The PDK used here is ASAP7 with modified .lib files: the timing, capacitance and power values were changed, while the .lef, .gds and wire RC files are unchanged. All results below are for the modified .lib, and differ from what the original PDK gives.

`src/rtl/mlp_feed_pkg.sv`:
```
// Shared types and constants for the MLP feed sequencer and its optional
// shadow checker.
package mlp_feed_pkg;

  localparam int PAIR_W = 8;
  localparam int NIB_W  = 4;
  localparam int ACC_W  = 16;

  typedef enum logic [1:0] {
    S_IDLE,
    S_CLEAR,
    S_STREAM,
    S_DRAIN
  } state_t;

  // Negative two's-complement totals clamp to zero; zero and positive pass through.
  function automatic logic [ACC_W-1:0] relu(input logic [ACC_W-1:0] v);
    return v[ACC_W-1] ? '0 : v;
  endfunction

endpackage

```
`src/rtl/mlp_feed_check.sv`:
```
// Shadow accumulator that recomputes the MAC total from the streamed pairs
// and flags a disagreement with the MAC's ReLU output at drain time.
module mlp_feed_check
  import mlp_feed_pkg::*;
(
  input  logic              clk,
  input  logic              rst_n,
  input  logic              clr,
  input  logic              pair_valid,
  input  logic [PAIR_W-1:0] pair,
  input  logic              capture,
  input  logic              err_clr,
  input  logic [ACC_W-1:0]  relu_in,
  output logic              check_err
);

  logic signed [NIB_W-1:0]   i_val;
  logic signed [NIB_W-1:0]   w_val;
  logic signed [2*NIB_W-1:0] prod;
  logic [ACC_W-1:0]          prod_ext;
  logic [ACC_W-1:0]          shadow;

  assign i_val    = pair[NIB_W-1:0];
  assign w_val    = pair[PAIR_W-1:NIB_W];
  assign prod     = i_val * w_val;
  assign prod_ext = {{(ACC_W-2*NIB_W){prod[2*NIB_W-1]}}, prod};

  always_ff @(posedge clk) begin
    if (!rst_n) begin
      shadow    <= '0;
      check_err <= 1'b0;
    end else begin
      if (clr) begin
        shadow <= '0;
      end else if (pair_valid) begin
        shadow <= shadow + prod_ext;
      end

      if (err_clr) begin
        check_err <= 1'b0;
      end else if (capture) begin
        check_err <= (relu(shadow) != relu_in);
      end
    end
  end

endmodule

```
`src/rtl/mlp_feed_ctrl.sv`:
```
// Buffers (input, weight) nibble pairs and streams them into the neuron MAC,
// then captures its ReLU result. Optional checker: define MLP_FEED_CHECK_EN.
module mlp_feed_ctrl
  import mlp_feed_pkg::*;
#(
  parameter  int N_TERMS = 8,
  localparam int CNT_W   = $clog2(N_TERMS + 1),
  localparam int IDX_W   = (N_TERMS > 1) ? $clog2(N_TERMS) : 1
) (
  input  logic              clk,
  input  logic              rst_n,
  input  logic              load_valid,
  output logic              load_ready,
  input  logic [PAIR_W-1:0] load_data,
  input  logic              load_last,
  input  logic              start,
  output logic              busy,
  output logic [CNT_W-1:0]  count,
  output logic [PAIR_W-1:0] pair_out,
  output logic              pair_valid,
  output logic              acc_clr,
  input  logic [ACC_W-1:0]  relu_in,
  output logic [ACC_W-1:0]  result,
`ifdef MLP_FEED_CHECK_EN
  output logic              result_valid,
  output logic              check_err
`else
  output logic              result_valid
`endif
);

  localparam logic [CNT_W-1:0] FULL = CNT_W'(N_TERMS);

  state_t            state;
  state_t            state_next;
  logic [IDX_W-1:0]  idx;
  logic [IDX_W-1:0]  idx_next;
  logic [IDX_W-1:0]  idx_inc;
  logic [IDX_W-1:0]  wr_idx;
  logic [CNT_W-1:0]  cnt_inc;
  logic [PAIR_W-1:0] pair_next;
  logic [PAIR_W-1:0] pair_buf [N_TERMS];
  logic              sealed;
  logic              load_fire;
  logic              run_start;
  logic              idx_last;

  assign load_ready = (state == S_IDLE) && !start && (count < FULL);
  assign load_fire  = load_valid && load_ready;
  assign run_start  = (state == S_IDLE) && start && (count != '0);
  assign cnt_inc    = count + CNT_W'(1);
  assign idx_inc    = idx + IDX_W'(1);
  assign idx_last   = (CNT_W'(idx) == count - CNT_W'(1));
  // A beat arriving after a sealed vector starts a fresh vector at slot 0.
  assign wr_idx     = sealed ? '0 : count[IDX_W-1:0];

  always_comb begin
    state_next = state;
    idx_next   = idx;
    pair_next  = '0;
    case (state)
      S_IDLE: begin
        if (run_start) state_next = S_CLEAR;
      end
      S_CLEAR: begin
        state_next = S_STREAM;
        idx_next   = '0;
        pair_next  = pair_buf[0];
      end
      S_STREAM: begin
        if (idx_last) begin
          state_next = S_DRAIN;
        end else begin
          idx_next  = idx_inc;
          pair_next = pair_buf[idx_inc];
        end
      end
      S_DRAIN: begin
        state_next = S_IDLE;
      end
      default: begin
        state_next = S_IDLE;
      end
    endcase
  end

  // Outputs are registered from the next state so they line up with it.
  always_ff @(posedge clk) begin
    if (!rst_n) begin
      state        <= S_IDLE;
      idx          <= '0;
      count        <= '0;
      sealed       <= 1'b0;
      pair_out     <= '0;
      pair_valid   <= 1'b0;
      acc_clr      <= 1'b0;
      busy         <= 1'b0;
      result       <= '0;
      result_valid <= 1'b0;
    end else begin
      state        <= state_next;
      idx          <= idx_next;
      pair_out     <= pair_next;
      pair_valid   <= (state_next == S_STREAM);
      acc_clr      <= (state_next == S_CLEAR);
      busy         <= (state_next != S_IDLE);
      result_valid <= (state == S_DRAIN);
      if (state == S_DRAIN) result <= relu_in;

      if (load_fire) begin
        if (sealed) begin
          count  <= CNT_W'(1);
          sealed <= load_last || (N_TERMS == 1);
        end else begin
          count  <= cnt_inc;
          sealed <= load_last || (cnt_inc == FULL);
        end
      end
    end
  end

  always_ff @(posedge clk) begin
    if (load_fire) pair_buf[wr_idx] <= load_data;
  end

`ifdef MLP_FEED_CHECK_EN
  mlp_feed_check u_check (
    .clk        (clk),
    .rst_n      (rst_n),
    .clr        (acc_clr),
    .pair_valid (pair_valid),
    .pair       (pair_out),
    .capture    (state == S_DRAIN),
    .err_clr    (run_start),
    .relu_in    (relu_in),
    .check_err  (check_err)
  );
`endif

endmodule

```
`config.mk`:
```
export PLATFORM = asap7
export DESIGN_NAME = mlp_feed_ctrl
export DESIGN_NICKNAME = d
export VERILOG_FILES = /design/src/rtl/mlp_feed_pkg.sv /design/src/rtl/mlp_feed_check.sv /design/src/rtl/mlp_feed_ctrl.sv
export SDC_FILE = /design/constraint.sdc
export NUM_CORES = 1
export LEC_CHECK = 0
export ABC_AREA = 1
export BUFFER_PORTS_ARGS = -buffer_cell BUFx2_ASAP7_75t_R
export CAP_MARGIN = 30
export CORE_UTILIZATION = 24
export CORNER = TC
export CTS_CLUSTER_SIZE = 24
export DETAILED_ROUTE_END_ITERATION = 10
export PLACE_DENSITY_LB_ADDON = 0.3
export SETUP_SLACK_MARGIN = 5.0
export SYNTH_ARGS = -nofsm -noshare
export SYNTH_HDL_FRONTEND = slang
export SYNTH_SLANG_ARGS = --single-unit
export TC_NLDM_LIB_FILES = /design/modified/asap7sc7p5t_AO_RVT_TT_nldm_211120.lib /design/modified/asap7sc7p5t_INVBUF_RVT_TT_nldm_220122.lib /design/modified/asap7sc7p5t_OA_RVT_TT_nldm_211120.lib /design/modified/asap7sc7p5t_SIMPLE_RVT_TT_nldm_211120.lib /design/modified/asap7sc7p5t_SEQ_RVT_TT_nldm_220123.lib
```
`constraint.sdc`:
```
# times in ps, capacitances in fF
create_clock -name clk -period 150 [get_ports clk]
set_input_delay 7.5 -clock clk [delete_from_list [all_inputs] [get_ports clk]]
set_output_delay 7.5 -clock clk [all_outputs]
set_load 5 [all_outputs]
```
`asap7_excerpts/config.mk`:
```
# Excerpt of asap7/config.mk
# The design's config.mk overrides what is set with ?=.
export DONT_USE_CELLS          = *x1p*_ASAP7* *xp*_ASAP7*
export DONT_USE_CELLS          += SDF* ICG*
export MIN_ROUTING_LAYER       ?= M2
export MIN_CLK_ROUTING_LAYER   ?= M4
export MAX_ROUTING_LAYER       ?= M7
```
`asap7_excerpts/tech.lef`:
```
# Excerpt of asap7/lef/asap7_tech_1x_201209.lef
LAYER M1
  TYPE ROUTING ;
  DIRECTION VERTICAL ;
  PITCH 0.036 ;
  WIDTH 0.018 ;
END M1
LAYER M2
  TYPE ROUTING ;
  DIRECTION HORIZONTAL ;
  WIDTH 0.018 ;
  PITCH 0.045 0.036 ;
END M2
LAYER M3
  TYPE ROUTING ;
  DIRECTION VERTICAL ;
  PITCH 0.036 ;
  WIDTH 0.018 ;
END M3
LAYER M4
  TYPE ROUTING ;
  DIRECTION HORIZONTAL ;
  PITCH 0.048 ;
  WIDTH 0.024 ;
END M4
LAYER M5
  TYPE ROUTING ;
  DIRECTION VERTICAL ;
  PITCH 0.048 ;
  WIDTH 0.024 ;
END M5
LAYER M6
  TYPE ROUTING ;
  DIRECTION HORIZONTAL ;
  PITCH 0.064 ;
  WIDTH 0.032 ;
END M6
LAYER M7
  TYPE ROUTING ;
  DIRECTION VERTICAL ;
  PITCH 0.064 ;
  WIDTH 0.032 ;
  TYPE ROUTING ;
  DIRECTION VERTICAL ;
END M7
# Excerpt of asap7/lef/asap7sc7p5t_28_R_1x_220121a.lef
SITE asap7sc7p5t
  CLASS CORE ;
  SIZE 0.054 BY 0.270 ;
END asap7sc7p5t
```
`asap7_excerpts/setRC.tcl`:
```
# Excerpt of asap7/setRC.tcl
# kohm/um and fF/um, for estimates until the routed wires are extracted.
set_layer_rc -layer M2 -resistance 4.62311E-02 -capacitance 1.84542E-01
set_layer_rc -layer M3 -resistance 3.63251E-02 -capacitance 1.53955E-01
set_layer_rc -layer M4 -resistance 2.03083E-02 -capacitance 1.89434E-01
set_layer_rc -layer M5 -resistance 1.93005E-02 -capacitance 1.71593E-01
set_layer_rc -layer M6 -resistance 1.18619E-02 -capacitance 1.76146E-01
set_layer_rc -layer M7 -resistance 1.25311E-02 -capacitance 1.47030E-01
set_wire_rc -signal -resistance 3.23151E-02 -capacitance 1.73323E-01
set_wire_rc -clock -resistance 5.13971E-02 -capacitance 1.44549E-01
```
`asap7_excerpts/modified/cells.lib`:
```
/* modified .lib (not the original values) */
/* Excerpt of the modified library that the flow read. Cells: for some kinds of gate, the type with
   the most instances after synthesis of run 1. Some cells of the worst setup path after layout of
   run 1 are included. Delay tables are given for some arcs of that path, cut to the rows and
   columns near its slews and loads. Further tables are examples, with their first few index points
   only. All files have the units and conditions of the first. Everything else is left out. */
/* /design/modified/asap7sc7p5t_AO_RVT_TT_nldm_211120.lib (modified) */
library (asap7sc7p5t_AO_RVT_TT_nldm_211120) {
  delay_model : table_lookup;
  capacitive_load_unit (1,ff);
  leakage_power_unit : "1pW";
  time_unit : "1ps";
  voltage_unit : "1V";
  nom_voltage : 0.7;
  lu_table_template (delay_template_7x7_x1) {
    variable_1 : input_net_transition;
    variable_2 : total_output_net_capacitance;
  }
  power_lut_template (power_template_7x7_x1) {
    variable_1 : input_transition_time;
    variable_2 : total_output_net_capacitance;
  }
  cell (AOI21x1_ASAP7_75t_R) {
    area : 0.11664;
    leakage_power () {
      value : 110.454;
    }
    pin (Y) {
      direction : output;
      function : "(!A1 * !B) + (!A2 * !B)";
      timing () {
        related_pin : "A2";
        timing_sense : negative_unate;
        timing_type : combinational;
        cell_rise (delay_template_7x7_x1) {
          index_1 ("5, 10");
          index_2 ("0.72, 1.44");
          values ( \
            "6.15204, 7.8495", \
            "6.97482, 8.69322" \
          );
        }
      }
      internal_power () {
        related_pin : "B";
        when : "(!A1 * !A2)";
        rise_power (power_template_7x7_x1) {
          index_1 ("5, 10, 20");
          index_2 ("0.36, 0.72, 1.44");
          values ( \
            "0.149658, 0.151986, 0.154828", \
            "0.146268, 0.149164, 0.151785", \
            "0.146114, 0.146078, 0.146987" \
          );
        }
      }
    }
    pin (A1) {
      direction : input;
      capacitance : 1.02352;
    }
    pin (A2) {
      direction : input;
      capacitance : 0.886226;
    }
    pin (B) {
      direction : input;
      capacitance : 1.04362;
    }
  }
}
/* /design/modified/asap7sc7p5t_INVBUF_RVT_TT_nldm_220122.lib (modified) */
library (asap7sc7p5t_INVBUF_RVT_TT_nldm_211120) {
  lu_table_template (delay_template_7x7_x1) {
    variable_1 : input_net_transition;
    variable_2 : total_output_net_capacitance;
  }
  cell (BUFx2_ASAP7_75t_R) {
    area : 0.0729;
    leakage_power () {
      value : 128.24;
    }
    pin (Y) {
      direction : output;
      function : "A";
    }
    pin (A) {
      direction : input;
      capacitance : 0.390024;
    }
  }
  cell (BUFx3_ASAP7_75t_R) {
    area : 0.08748;
    pin (Y) {
      direction : output;
      function : "A";
      timing () {
        related_pin : "A";
        timing_sense : positive_unate;
        timing_type : combinational;
        cell_rise (delay_template_7x7_x1) {
          index_1 ("5, 10, 20, 40");
          index_2 ("2.88, 5.76, 11.52, 23.04");
          values ( \
            "10.1135, 12.5197, 17.0089, 25.7712", \
            "11.1168, 13.5214, 18.0158, 26.7718", \
            "12.9792, 15.3678, 19.8139, 28.5731", \
            "15.9993, 18.4278, 22.93, 31.6799" \
          );
        }
      }
    }
    pin (A) {
      direction : input;
      capacitance : 0.459601;
    }
  }
  cell (INVx1_ASAP7_75t_R) {
    area : 0.04374;
    leakage_power () {
      value : 37.8575;
    }
    pin (Y) {
      direction : output;
      function : "!A";
      timing () {
        related_pin : "A";
        timing_sense : negative_unate;
        timing_type : combinational;
        cell_fall (delay_template_7x7_x1) {
          index_1 ("10, 20, 40");
          index_2 ("0.72, 1.44, 2.88, 5.76");
          values ( \
            "3.85651, 5.0798, 7.4184, 12.0746", \
            "5.05305, 6.68715, 9.20085, 13.8485", \
            "6.6345, 8.9113, 12.2916, 17.5245" \
          );
        }
      }
    }
    pin (A) {
      direction : input;
      capacitance : 0.508341;
    }
  }
}
/* /design/modified/asap7sc7p5t_OA_RVT_TT_nldm_211120.lib (modified) */
library (asap7sc7p5t_OA_RVT_TT_nldm_211120) {
  lu_table_template (delay_template_7x7_x1) {
    variable_1 : input_net_transition;
    variable_2 : total_output_net_capacitance;
  }
  cell (OA211x2_ASAP7_75t_R) {
    area : 0.11664;
    leakage_power () {
      value : 76.0541;
    }
    pin (Y) {
      direction : output;
      function : "(A1 * B * C) + (A2 * B * C)";
      timing () {
        related_pin : "A1";
        timing_sense : positive_unate;
        timing_type : combinational;
        cell_rise (delay_template_7x7_x1) {
          index_1 ("5, 10");
          index_2 ("1.44, 2.88");
          values ( \
            "25.0072, 28.987", \
            "26.3466, 30.3314" \
          );
        }
      }
    }
    pin (A1) {
      direction : input;
      capacitance : 0.483211;
    }
    pin (A2) {
      direction : input;
      capacitance : 0.511739;
    }
    pin (B) {
      direction : input;
      capacitance : 0.389874;
    }
    pin (C) {
      direction : input;
      capacitance : 0.400409;
    }
  }
}
/* /design/modified/asap7sc7p5t_SIMPLE_RVT_TT_nldm_211120.lib (modified) */
library (asap7sc7p5t_SIMPLE_RVT_TT_nldm_211120) {
  lu_table_template (delay_template_7x7_x1) {
    variable_1 : input_net_transition;
    variable_2 : total_output_net_capacitance;
  }
  power_lut_template (power_template_7x7_x1) {
    variable_1 : input_transition_time;
    variable_2 : total_output_net_capacitance;
  }
  cell (AND2x2_ASAP7_75t_R) {
    area : 0.08748;
    leakage_power () {
      value : 76.3909;
    }
    pin (Y) {
      direction : output;
      function : "(A * B)";
      timing () {
        related_pin : "A";
        timing_sense : positive_unate;
        timing_type : combinational;
        cell_rise (delay_template_7x7_x1) {
          index_1 ("5, 10, 20");
          index_2 ("1.44, 2.88");
          values ( \
            "10.2032, 12.0847", \
            "10.8392, 12.715", \
            "12.0514, 13.924" \
          );
        }
      }
    }
    pin (A) {
      direction : input;
      capacitance : 0.497826;
    }
    pin (B) {
      direction : input;
      capacitance : 0.542112;
    }
  }
  cell (NAND2x1_ASAP7_75t_R) {
    area : 0.08748;
    leakage_power () {
      value : 77.5502;
    }
    pin (Y) {
      direction : output;
      function : "(!A) + (!B)";
      timing () {
        related_pin : "A";
        timing_sense : negative_unate;
        timing_type : combinational;
        cell_rise (delay_template_7x7_x1) {
          index_1 ("5, 10");
          index_2 ("0.72, 1.44");
          values ( \
            "5.29232, 6.80406", \
            "6.16717, 7.72854" \
          );
        }
        cell_fall (delay_template_7x7_x1) {
          index_1 ("10, 20, 40, 80");
          index_2 ("0.72, 1.44");
          values ( \
            "4.49429, 5.57971", \
            "5.42472, 6.70186", \
            "6.74342, 8.31764", \
            "8.30545, 10.4616" \
          );
        }
      }
      internal_power () {
        related_pin : "B";
        rise_power (power_template_7x7_x1) {
          index_1 ("5, 10");
          index_2 ("0.72, 1.44");
          values ( \
            "0.151238, 0.157254", \
            "0.145288, 0.150002" \
          );
        }
      }
    }
    pin (A) {
      direction : input;
      capacitance : 0.841656;
    }
    pin (B) {
      direction : input;
      capacitance : 0.841781;
    }
  }
  cell (NAND3x1_ASAP7_75t_R) {
    area : 0.16038;
    pin (Y) {
      direction : output;
      function : "(!A) + (!B) + (!C)";
      timing () {
        related_pin : "A";
        timing_sense : negative_unate;
        timing_type : combinational;
        cell_rise (delay_template_7x7_x1) {
          index_1 ("10, 20");
          index_2 ("0.72, 1.44, 2.88");
          values ( \
            "5.79273, 7.43014, 10.4745", \
            "7.50378, 9.20127, 12.2011" \
          );
        }
      }
    }
    pin (A) {
      direction : input;
      capacitance : 1.09954;
    }
    pin (B) {
      direction : input;
      capacitance : 1.07128;
    }
    pin (C) {
      direction : input;
      capacitance : 1.0268;
    }
  }
  cell (NOR2x1_ASAP7_75t_R) {
    area : 0.08748;
    leakage_power () {
      value : 42.6727;
    }
    pin (Y) {
      direction : output;
      function : "(!A * !B)";
      timing () {
        related_pin : "A";
        timing_sense : negative_unate;
        timing_type : combinational;
        cell_rise (delay_template_7x7_x1) {
          index_1 ("5, 10, 20");
          index_2 ("0.72, 1.44, 2.88");
          values ( \
            "6.45732, 8.40936, 12.2549", \
            "7.50346, 9.4709, 13.3364", \
            "9.16443, 11.3537, 15.24" \
          );
        }
      }
    }
    pin (A) {
      direction : input;
      capacitance : 0.831129;
    }
    pin (B) {
      direction : input;
      capacitance : 0.844259;
    }
  }
  cell (OR3x1_ASAP7_75t_R) {
    area : 0.08748;
    leakage_power () {
      value : 74.0899;
    }
    pin (Y) {
      direction : output;
      function : "(A) + (B) + (C)";
      timing () {
        related_pin : "A";
        timing_sense : positive_unate;
        timing_type : combinational;
        cell_rise (delay_template_7x7_x1) {
          index_1 ("5, 10");
          index_2 ("0.72, 1.44");
          values ( \
            "8.7811, 10.8009", \
            "9.88706, 11.903" \
          );
        }
      }
    }
    pin (A) {
      direction : input;
      capacitance : 0.544188;
    }
    pin (B) {
      direction : input;
      capacitance : 0.508817;
    }
    pin (C) {
      direction : input;
      capacitance : 0.50908;
    }
  }
  cell (XOR2x2_ASAP7_75t_R) {
    area : 0.16038;
    leakage_power () {
      value : 174.685;
    }
    pin (Y) {
      direction : output;
      function : "(A * !B) + (!A * B)";
      timing () {
        related_pin : "A";
        timing_sense : positive_unate;
        timing_type : combinational;
        when : "!B";
        cell_rise (delay_template_7x7_x1) {
          index_1 ("5, 10");
          index_2 ("1.44, 2.88, 5.76");
          values ( \
            "15.4542, 18.0752, 22.5671", \
            "16.2635, 18.8827, 23.3745" \
          );
        }
      }
    }
    pin (A) {
      direction : input;
      capacitance : 0.718253;
    }
    pin (B) {
      direction : input;
      capacitance : 0.758184;
    }
  }
}
/* /design/modified/asap7sc7p5t_SEQ_RVT_TT_nldm_220123.lib (modified) */
library (asap7sc7p5t_SEQ_RVT_TT_nldm_220123) {
  lu_table_template (delay_template_7x7) {
    variable_1 : input_net_transition;
    variable_2 : total_output_net_capacitance;
  }
  power_lut_template (passive_power_template_7x1) {
    variable_1 : input_transition_time;
  }
  cell (DFFHQNx1_ASAP7_75t_R) {
    area : 0.2916;
    leakage_power () {
      value : 107.976;
    }
    pin (QN) {
      direction : output;
      function : "IQN";
      timing () {
        related_pin : "CLK";
        timing_sense : non_unate;
        timing_type : rising_edge;
        cell_rise (delay_template_7x7) {
          index_1 ("5, 10, 20, 40");
          index_2 ("5.76, 11.52, 23.04");
          values ( \
            "38.6913, 51.2177, 75.4132", \
            "39.6088, 52.1353, 76.3285", \
            "41.3366, 53.8628, 78.0584", \
            "44.2009, 56.7344, 80.9215" \
          );
        }
      }
    }
    pin (CLK) {
      direction : input;
      capacitance : 0.408273;
      internal_power () {
        when : "(!D * !QN)";
        fall_power (passive_power_template_7x1) {
          index_1 ("5, 10, 20");
          values ( \
            "0.384471, 0.382171, 0.378219" \
          );
        }
      }
    }
    pin (D) {
      direction : input;
      capacitance : 0.480587;
    }
    ff (IQN,IQNN) {
      clocked_on : "CLK";
      next_state : "!D";
    }
  }
}
```
# results with the modified .lib
## Cells and area after synthesis of run 1, for the excerpt's cell types

Cells by type:

| cell | count | area (um^2) |
|---|---|---|
| INVx1 | 127 | 5.555 |
| NAND2x1 | 112 | 9.798 |
| DFFHQNx1 | 102 | 29.743 |
| AOI21x1 | 49 | 5.715 |
| NOR2x1 | 49 | 4.287 |
| OA211x2 | 17 | 1.983 |
| BUFx2 | 17 | 1.239 |
| AND2x2 | 11 | 0.962 |
| NAND3x1 | 10 | 1.604 |
| OR3x1 | 10 | 0.875 |
| BUFx3 | 5 | 0.437 |
| XOR2x2 | 2 | 0.321 |
| other types (18) | 106 | 12.641 |
| all cells | 617 | 75.160 |

## Worst setup path after layout of run 1, arc by arc

Loads are pin plus wire capacitance. Wire resistance can move a delay away from a plain table lookup.

| start of the path | value |
|---|---|
| kind | register to register |
| clock arrival at the launching flip-flop | 35.1 ps |

Arc by arc:

| cell | pins | transitions | input wire delay (ps) | input transition (ps) | fanout | load capacitance (fF) | cell delay (ps) |
|---|---|---|---|---|---|---|---|
| DFFHQNx1 | CLK -> QN | rise -> rise | 0.0 | 16.4 | 8 | 6.47 | 41.9 |
| BUFx3 | A -> Y | rise -> rise | 0.9 | 36.6 | 12 | 9.12 | 19.9 |
| INVx1 | A -> Y | rise -> fall | 1.6 | 19.4 | 2 | 1.99 | 7.5 |
| NAND2x1 | A -> Y | fall -> rise | 0.1 | 9.1 | 1 | 0.97 | 6.5 |
| AOI21x1 | A2 -> Y | rise -> fall | 0.1 | 7.8 | 2 | 2.30 | 7.8 |
| NAND3x1 | A -> Y | fall -> rise | 0.2 | 12.1 | 2 | 1.36 | 7.6 |
| BUFx3 | A -> Y | rise -> rise | 0.0 | 12.3 | 10 | 11.64 | 16.7 |
| NAND2x1 | A -> Y | rise -> fall | 3.7 | 26.1 | 1 | 1.10 | 6.5 |
| AOI21x1 | A2 -> Y | fall -> rise | 0.1 | 6.4 | 1 | 0.76 | 6.4 |

| at the end point | value |
|---|---|
| data arrival time | 162.8 ps |
| data required time | 178.9 ps |
| setup slack | 16.1 ps |

# results with the modified .lib
==> results of run 1 <==
synth_stat cells, types with 2 or more instances:
cell type,instances,area [µm²]
AND2x2,11,0.962
AND3x1,9,0.787
AO21x1,29,2.54
AO22x1,20,2.62
AOI21x1,49,5.72
AOI22x1,10,1.46
BUFx12f,3,0.787
BUFx2,17,1.24
BUFx3,5,0.437
BUFx4f,2,0.233
BUFx6f,6,0.875
DFFHQNx1,102,29.7
INVx1,127,5.55
INVx2,4,0.233
NAND2x1,112,9.80
NAND3x1,10,1.60
NOR2x1,49,4.29
NOR2x2,5,0.729
OA211x2,17,1.98
OAI21x1,10,1.17
OR3x1,10,0.875
XOR2x2,2,0.321
routing by layer:
layer  wire length (µm)  global-route usage [%]  vias up
M7                    0                       0        -
M6                    0                       0        0
M5                   58                    2.01        0
M4                   55                   0.910       55
M3                  658                    8.74      145
M2                  766                    13.1     2686
M1                    -                       -     2106
logic make-up (layout without fill, tap and decap cells):
| logic type | Yosys count | count (layout) | share of synthesized area [%] |
|---|---|---|---|
| and+or+nand+nor | 211 | 211 | 26.4 |
| buffers and inverters | 164 | 269 | 12.5 |
| AOI/OAI and AO/OA | 137 | 137 | 21.0 |
| DFF | 102 | 102 | 39.6 |
| xor gates and xnor gates | 3 | 3 | 0.640 |
power groups by stage:
stage / clock network, µW / registers [µW] / logic [µW]
CTS: 371 / 691 / 401
finish: 356 / 689 / 398
global placement: 0 / 710 / 392
floorplan: 0 / 701 / 345
global route: 393 / 693 / 430
detailed placement: 0 / 709 / 390
cell type report:
type	instances	area share, %
clock buffers	10	1.22
inverters	131	6.64
repair buffers	122	11.1
clock inverters	6	1.22
flip-flops and latches	102	34.1
well taps	130	4.35
multi-input cells	351	41.4
through the flow:
stage	cells	hold slack, ps	total power (µW)	setup WS (ps)	util [%]
2_1_floorplan	617	11.2	1050	13.3	-
4_1_cts	848	0.134	1460	16.9	28.0
3_5_place_dp	798	22.9	1100	15.6	26.5
6_report	852	2.15	1440	16.1	28.1
5_1_grt	852	0.0564	1520	9.61	28.1
3_3_place_gp	798	22.4	1100	17.1	26.5
state kept, by name, summed over array words and instances (netlist names):
name and flops:
idx 3, result 16, count 4, pair_buf 64, acc_clr 1, pair_out 8, busy 1, result_valid 1
state 2, sealed 1, pair_valid 1
cell usage in the layout, fill, tap and decap left out, drive strengths merged:
master | Yosys | final
CKINVDC | 0 | 2
NAND2 | 113 | 113
AO21 | 29 | 29
OAI21 | 10 | 10
AOI211 | 1 | 1
OR2 | 1 | 1
AOI21 | 49 | 49
DFFHQN | 102 | 102
AOI22 | 10 | 10
XOR2 | 2 | 2
NOR2 | 54 | 54
OA21 | 1 | 1
AND2 | 12 | 12
AND3 | 9 | 9
OA211 | 17 | 17
AO22 | 20 | 20
AND4 | 1 | 1
OR3 | 10 | 10
XNOR2 | 1 | 1
BUF | 33 | 132
NAND3 | 11 | 11
INV | 131 | 135
critical path, delay by kind of cell (launching register included):
kind	cells	cell delay, ps
AOI/OAI and AO/OA	2	14
buffers and inverters	3	44
DFF	1	42
and+or+nand+nor	3	21
path summary, 6_finish.rpt:
| kind | start | end | depth (start not counted) |
|---|---|---|---|
| max | idx[1] | pair_out[1] | 8 |
| min | load_data[2] | pair_buf[0][2] | 4 |
| max reg2reg | idx[1] | pair_out[1] | 8 |
| min reg2reg | pair_buf[6][5] | pair_buf[6][5] | 1 |
repair_timing:
action / in CTS / in global routing
setup buffers: 0 / 0
hold buffers: 34 / 4
endpoints found under the hold margin: 58 / 4
==> results.sh, run 1 <==
export IMPL_outcome="completed"
export IMPL_cts_sinks=102
export IMPL_ys_warn_count=1
export IMPL_async_reset_ff_share_pct=0
export IMPL_fillers=1460
export IMPL_track_usage_pct=5.04
export IMPL_multi_input_area_um2=36.1
export IMPL_hp_class="in2reg"
export IMPL_routedWlPerCell_um=1.81
export IMPL_setup_viol=0
export IMPL_cp_max_fo=12
export IMPL_power_density_mw_per_mm2=16600
export IMPL_fmax_ghz=7.47
export IMPL_area_growth_pct=15.9
export IMPL_cp_slowest_cell="DFFHQNx1"
export IMPL_slowest_delay_ps=42
export IMPL_worstSetupEndpointType="flop"
export IMPL_vias=4992
export IMPL_crit_chain="BUFx3, INVx1, NAND2x1, AOI21x1, NAND3x1, BUFx3, NAND2x1, AOI21x1"
export IMPL_drc=0
export IMPL_rows=65
export IMPL_cts_inserted_buffers=9
export IMPL_path_class="reg2reg"
export IMPL_io_buffers=61
export IMPL_cp_start_kind="flop"
export IMPL_ir_worst_vdd_v=0.00370
export IMPL_clk_latency_ps=38
export IMPL_syn_avg_cell_area_um2=0.122
export IMPL_grt_first_pass_wirelength_um=2440
export IMPL_p_switching_uw=554
export IMPL_start_util_pct=24.3
export IMPL_hold_violations=0
export IMPL_die_y_um=19.7
export IMPL_synth_cells=617
export IMPL_worstPathArrival_ps=163
export IMPL_drt_wl_total_um=1540
export IMPL_coreArea_um2=310
export IMPL_cts_htree_levels=3
export IMPL_grt_pass1_vias=4635
export IMPL_grt_max_degree=33
export IMPL_final_max_slew_viol_count=0
export IMPL_gp_congestion=0.545
export IMPL_p_int_uw=890
export IMPL_diodes=0
export IMPL_r2r_setup_slack_ps=16
export IMPL_dieArea_um2=388
export IMPL_ctsLongestPathBuffers=2
export IMPL_cts_root_buffer="BUFx4"
export IMPL_fin_nets=746
export IMPL_synthDistinctLibCells=30
export IMPL_die_x_um=19.7
export IMPL_seq_area_um2=29.7
export IMPL_ys_ff_latch=102
export IMPL_worstMarginPinSlew_ps=56.1
export IMPL_post_dp_cell_area_um2=82.2
export IMPL_finalSetupTns_ps=0
export IMPL_cap_viol_max_count=0
export IMPL_ios=62
export IMPL_drt_first_pass_iters=3
export IMPL_slew_headroom_pct=82.5
export IMPL_viasPerCell=5.86
export IMPL_fin_skew_ps=4.43
export IMPL_dp_final_hpwl_um=1150
export IMPL_antenna_left=0
export IMPL_synth_top_flop_cell="DFFHQNx1"
export IMPL_clk_pin_slew_ps=18
export IMPL_cts_tree="built"
export IMPL_grt_overflow_total=0
export IMPL_total_leakage_power_uw=0.0543
export IMPL_final_layout_size_suffix_gt1_share_pct=25.3
export IMPL_period_share_pct=89.3
export IMPL_layout_min_cycle_time_ps=134
export IMPL_post_cts_resized=0
export IMPL_p_seq_share_pct=47.7
export IMPL_drt_initial_drc_count=79
export IMPL_worstPathRequired_ps=179
export IMPL_rsz0062_at_grt="false"
export IMPL_fin_area_um2=87.1
export IMPL_synth_nets=646
export IMPL_syn_cell_area_um2=75.2
export IMPL_p_clk_share_pct=24.7
export IMPL_seq_area_frac_synth_pct=39.6
export IMPL_comb_power_share_pct=27.6
export IMPL_swShare_pct=38.4
Power figures use the tool's default switching activity.
==> inputs of run 2 (changes only) <==
CORE_UTILIZATION = 35   (was 24)
# results with the modified .lib
==> run 2 against run 1 <==
Non-clock buffer count decreased by 4. Die area shrank 29%. Critical endpoint is now pair_buf[4][3]. Register-to-register slack is essentially flat. Global-route usage is 1.4 points higher. Clock skew decreased by 1.3 ps. Highest routed layer unchanged. Largest cell class unchanged. Critical path type unchanged. Largest power group unchanged.
==> results.sh, run 2 (synthesis gave the netlist of run 1 again) <==
export IMPL_outcome="completed"
export IMPL_setup_viol=0
export IMPL_dieArea_um2=277
export IMPL_cp_max_fo=16
export IMPL_cts_root_buffer="BUFx4"
export IMPL_start_util_pct=36.0
export IMPL_coreArea_um2=209
export IMPL_grt_pass1_vias=4822
export IMPL_ios=62
export IMPL_fin_nets=742
export IMPL_cts_sinks=102
export IMPL_drt_first_pass_iters=4
export IMPL_utilization_pct=41.1
export IMPL_diodes=0
export IMPL_area_growth_pct=14.2
export IMPL_final_layout_size_suffix_gt1_share_pct=25.1
export IMPL_grt_overflow_total=0
export IMPL_grt_first_pass_wirelength_um=2330
export IMPL_largest_register_ffs=64
export IMPL_clk_latency_ps=35
export IMPL_cp_start_kind="flop"
export IMPL_fin_area_um2=85.8
export IMPL_track_usage_pct=6.47
export IMPL_die_x_um=16.7
export IMPL_power_density_mw_per_mm2=16800
export IMPL_final_max_slew_viol_count=0
export IMPL_gp_congestion=0.561
export IMPL_layout_commonest_cell="INVx1"
export IMPL_antenna_left=0
export IMPL_worstMarginPinSlew_ps=52.4
export IMPL_ir_worst_vdd_v=0.00440
export IMPL_clk_pin_slew_ps=16
export IMPL_worstSetupEndpointType="flop"
export IMPL_largest_register="pair_buf"
export IMPL_fin_skew_ps=3.10
export IMPL_slew_headroom_pct=83.6
export IMPL_finalSetupTns_ps=0
export IMPL_cts_inserted_buffers=9
export IMPL_io_buffers=61
export IMPL_fmax_ghz=7.40
export IMPL_period_share_pct=90.1
export IMPL_cts_tree="built"
export IMPL_grt_max_degree=21
export IMPL_total_leakage_power_uw=0.0541
export IMPL_hp_class="in2reg"
export IMPL_worstPathArrival_ps=164
export IMPL_worstPathRequired_ps=179
export IMPL_drt_initial_drc_count=48
export IMPL_layout_common_cells="INVx1, NAND2x1, DFFHQNx1"
export IMPL_post_dp_cell_area_um2=81.4
export IMPL_cp_common_cell="AND3x1"
export IMPL_routedWlPerCell_um=1.74
export IMPL_vias=5077
export IMPL_cp_slowest_cell="DFFHQNx1"
export IMPL_crit_chain="NAND2x2, INVx2, AND3x1, AND2x4, AND3x1, BUFx6f, NOR2x1, AOI21x1"
export IMPL_rows=53
export IMPL_slowest_delay_ps=32
export IMPL_hold_violations=0
export IMPL_viasPerCell=6.16
export IMPL_dp_final_hpwl_um=1090
export IMPL_die_y_um=16.7
export IMPL_cap_viol_max_count=0
export IMPL_cts_htree_levels=3
export IMPL_path_class="reg2reg"
export IMPL_reg_top3="pair_buf x64, result x16, pair_out x8"
export IMPL_ctsLongestPathBuffers=2
export IMPL_layout_min_cycle_time_ps=135
export IMPL_drc=0
export IMPL_drt_wl_total_um=1430
export IMPL_finalPower_uw=1440
export IMPL_rsz0062_at_grt="false"
==> run 2: cell types whose count changed in the layout (fill, tap and decap cells not counted) <==
| cell | before | now |
|---|---|---|
| CKINVDCx5p33 | 1 | 0 |
| NAND2x2 | 1 | 2 |
| BUFx4 | 9 | 11 |
| NAND2x1 | 112 | 111 |
| INVx5 | 1 | 0 |
| BUFx2 | 99 | 96 |
| INVx3 | 0 | 1 |
| CKINVDCx6p67 | 1 | 0 |
| BUFx16f | 0 | 1 |
| BUFx6f | 8 | 6 |
==> run 2: final cells by class <==
cell class / count / area [µm²]
Fill cell: 1014 / 123
Multi-Input combinational cell: 351 / 36.1
Sequential cell: 102 / 29.7
Timing Repair Buffer: 118 / 9.27
Inverter: 131 / 5.79
Tap cell: 106 / 3.09
Clock buffer: 12 / 1.44
Clock inverter: 4 / 0.365
==> run 2: layer usage <==
layer / track usage, % / vias up / wire length [µm]
M7: 0 / - / 0
M6: 0 / 0 / 0
M5: 2.48 / 0 / 56
M4: 1.32 / 62 / 75
M3: 11.9 / 190 / 655
M2: 16.0 / 2727 / 644
M1: - / 2098 / -
==> run 2: final timing paths <==
| path | start | endpoint | slack [ps] | cells past startpoint |
|---|---|---|---|---|
| setup reg to reg | state[0] | pair_buf[4][3] | 15 | 8 |
| setup / recovery | state[0] | pair_buf[4][3] | 15 | 8 |
| hold / removal | relu_in[5] | result[5] | 3 | 2 |
| hold reg to reg | pair_buf[6][5] | pair_buf[6][5] | 27 | 1 |
==> run 2: repair_timing <==
item / CTS / global route
resized for setup: 0 / 1
setup buffers: 0 / 0
endpoints found under the setup margin: 0 / 5
hold buffers: 24 / 11
hold endpoints to repair: 51 / 11
==> run 2: power breakdown <==
group | internal, µW | switching, µW | total (µW) | leakage, µW
Clock | 107 | 245 | 352 | 0.00204
Combinational | 142 | 257 | 399 | 0.0414
Sequential | 659 | 31.9 | 691 | 0.0106
Total | 908 | 534 | 1440 | 0.0541
==> run 2: stage by stage <==
step           setup WS (ps)  hold slack (ps)  cells
2_1_floorplan           13.3             11.2    617
3_3_place_gp            16.5             22.4    773
3_5_place_dp            13.8             22.8    773
4_1_cts                 11.4            0.161    813
5_1_grt                 10.8            0.281    824
6_report                14.9             2.67    824
==> run 2: critical path, delay by kind of cell (launching register included) <==
kind	cells	cell delay, ps
AND/OR/NAND/NOR	5	63
AO/OA/AOI/OAI	1	7
flip-flops	1	32
buffers and inverters	2	16
==> inputs of run 3 (changes only) <==
CORE_ASPECT_RATIO = 0.8   (was default)
# results with the modified .lib
==> run 3 against run 2 <==
Global-route usage increased by 0.088 points. Register-to-register slack about the same. Clock skew decreased by 0.51 ps. Fmax decreased by 0.18%. Combinational power about the same. Final cell count decreased by 1.1%. Sequential share of layout area decreased by 0.094 points. Utilization decreased by 0.42 points. Die area increased by 0.12%.
==> results.sh, run 3 (synthesis gave the netlist of run 1 again) <==
export IMPL_finalSetupTns_ps=0
export IMPL_final_max_slew_viol_count=0
export IMPL_p_int_uw=930
export IMPL_clk_pin_slew_ps=18
export IMPL_p_seq_share_pct=46.9
export IMPL_track_usage_pct=6.56
export IMPL_rr_endpoint="pair_buf[4][4]"
export IMPL_holdPathEnd="pair_buf[0][6]"
export IMPL_grt_pass1_vias=4710
export IMPL_utilization_pct=40.7
export IMPL_drc=0
export IMPL_drt_first_pass_iters=2
export IMPL_antenna_left=0
export IMPL_start_util_pct=35.6
export IMPL_ir_worst_vdd_v=0.00939
export IMPL_drt_initial_drc_count=103
export IMPL_cts_inserted_buffers=9
export IMPL_hp_class="in2reg"
export IMPL_io_buffers=61
export IMPL_cp_start_kind="flop"
export IMPL_r2r_start="state[1]"
export IMPL_ios=62
export IMPL_cts_sinks=102
export IMPL_swShare_pct=37.0
export IMPL_area_growth_pct=14.5
export IMPL_worstPathArrival_ps=164
export IMPL_dp_final_hpwl_um=1100
export IMPL_outcome="completed"
export IMPL_clk_latency_ps=36
export IMPL_hold_violations=0
export IMPL_ctsLongestPathBuffers=2
export IMPL_post_dp_cell_area_um2=80.8
export IMPL_viasPerCell=6.17
export IMPL_fin_area_um2=86.1
export IMPL_worstHoldStart="load_data[6]"
export IMPL_grt_max_degree=33
export IMPL_fillers=1042
export IMPL_grt_overflow_total=0
export IMPL_slew_headroom_pct=83.8
export IMPL_rows=48
export IMPL_p_clk_share_pct=26.1
export IMPL_layout_commonest_cell="INVx1"
export IMPL_setup_slack_ps=14.7
export IMPL_dieArea_um2=278
export IMPL_routedWlPerCell_um=1.80
export IMPL_comb_power_share_pct=27.0
export IMPL_die_y_um=15.1
export IMPL_die_x_um=18.4
export IMPL_reg_top3="pair_buf x64, result x16, pair_out x8"
export IMPL_drt_wl_total_um=1460
export IMPL_cts_htree_levels=3
export IMPL_rsz0062_at_grt="false"
export IMPL_worstMarginPinSlew_ps=51.8
export IMPL_hold_path_depth=4
export IMPL_layout_common_cells="INVx1, NAND2x1, DFFHQNx1"
export IMPL_fin_nets=743
export IMPL_setup_viol=0
export IMPL_layout_min_cycle_time_ps=135
export IMPL_r2r_setup_slack_ps=15
export IMPL_cts_tree="built"
export IMPL_period_share_pct=90.2
export IMPL_total_leakage_power_uw=0.0543
export IMPL_vias=5028
export IMPL_cp_max_fo=16
export IMPL_gp_congestion=0.547
export IMPL_p_switching_uw=547
export IMPL_worstPathRequired_ps=179
export IMPL_diodes=0
export IMPL_largest_register_ffs=64
export IMPL_fmax_ghz=7.39
export IMPL_final_layout_size_suffix_gt1_share_pct=25.2
export IMPL_coreArea_um2=211
export IMPL_cap_viol_max_count=0
export IMPL_worstSetupEndpointType="flop"
export IMPL_reg2reg_depth=8
export IMPL_power_density_mw_per_mm2=17200
export IMPL_largest_register="pair_buf"
export IMPL_fin_skew_ps=2.60
export IMPL_cts_root_buffer="BUFx4"
export IMPL_grt_first_pass_wirelength_um=2310
export IMPL_preCtsSetupSlack_ps=12.7
export IMPL_path_class="reg2reg"
==> run 3: power groups by stage <==
stage,clock network [µW],registers (µW),logic [µW]
3_5_place_dp,0,711,389
6_report,385,692,399
5_1_grt,416,697,426
3_3_place_gp,0,711,385
4_1_cts,393,694,398
2_1_floorplan,0,701,345
==> run 3: area by class of cell <==
cell class              instances  area (µm²)  share of cell area [%]
well taps                      96        2.80                    3.25
flip-flops and latches        102        29.7                    34.6
inverters                     131        5.79                    6.73
multi-input cells             351        36.1                    42.0
repair buffers                119        9.30                    10.8
clock buffers                  12        1.71                    1.98
clock inverters                 4       0.598                   0.695
==> run 3: metal layers <==
layer,track usage [%],vias to the layer above,wire (µm)
M7,0,-,0
M6,0,0,0
M5,1.74,0,41
M4,2.17,54,103
M3,11.9,211,660
M2,16.2,2663,658
M1,-,2100,-
==> run 3: worst max-delay path: stages, from the launching register on <==
cell and delay (ps):
DFFHQNx1 32, NAND2x2 6, INVx2 3, AND3x1 18, AND2x4 16, AND3x1 14, BUFx6f 12, NOR2x1 10
AOI21x1 7
==> run 3: worst max-delay path by stage <==
stage              from              to  slack (ps)  cells past startpoint
4_1_cts        count[1]  pair_buf[7][0]          11                      7
3_5_place_dp   count[1]  pair_buf[7][0]          13                      7
2_1_floorplan  state[1]  pair_buf[5][4]          13                     12
3_3_place_gp   state[0]     pair_out[4]          17                      8
5_1_grt        state[0]  pair_buf[2][7]          10                      8
6_report       state[1]  pair_buf[4][4]          15                      8
==> run 3: timing repair <==
item,in CTS,in global routing
setup endpoints to repair,0,4
hold buffers,28,11
endpoints found under the hold margin,45,11
resized for setup,0,1
setup buffers,0,0
==> run 3: through the flow <==
stage	power, µW	hold WS [ps]	instances
3_3_place_gp	1100	22.4	760
5_1_grt	1540	0.799	815
3_5_place_dp	1100	22.7	760
4_1_cts	1490	0.0875	804
2_1_floorplan	1050	11.2	617
6_report	1480	2.14	815
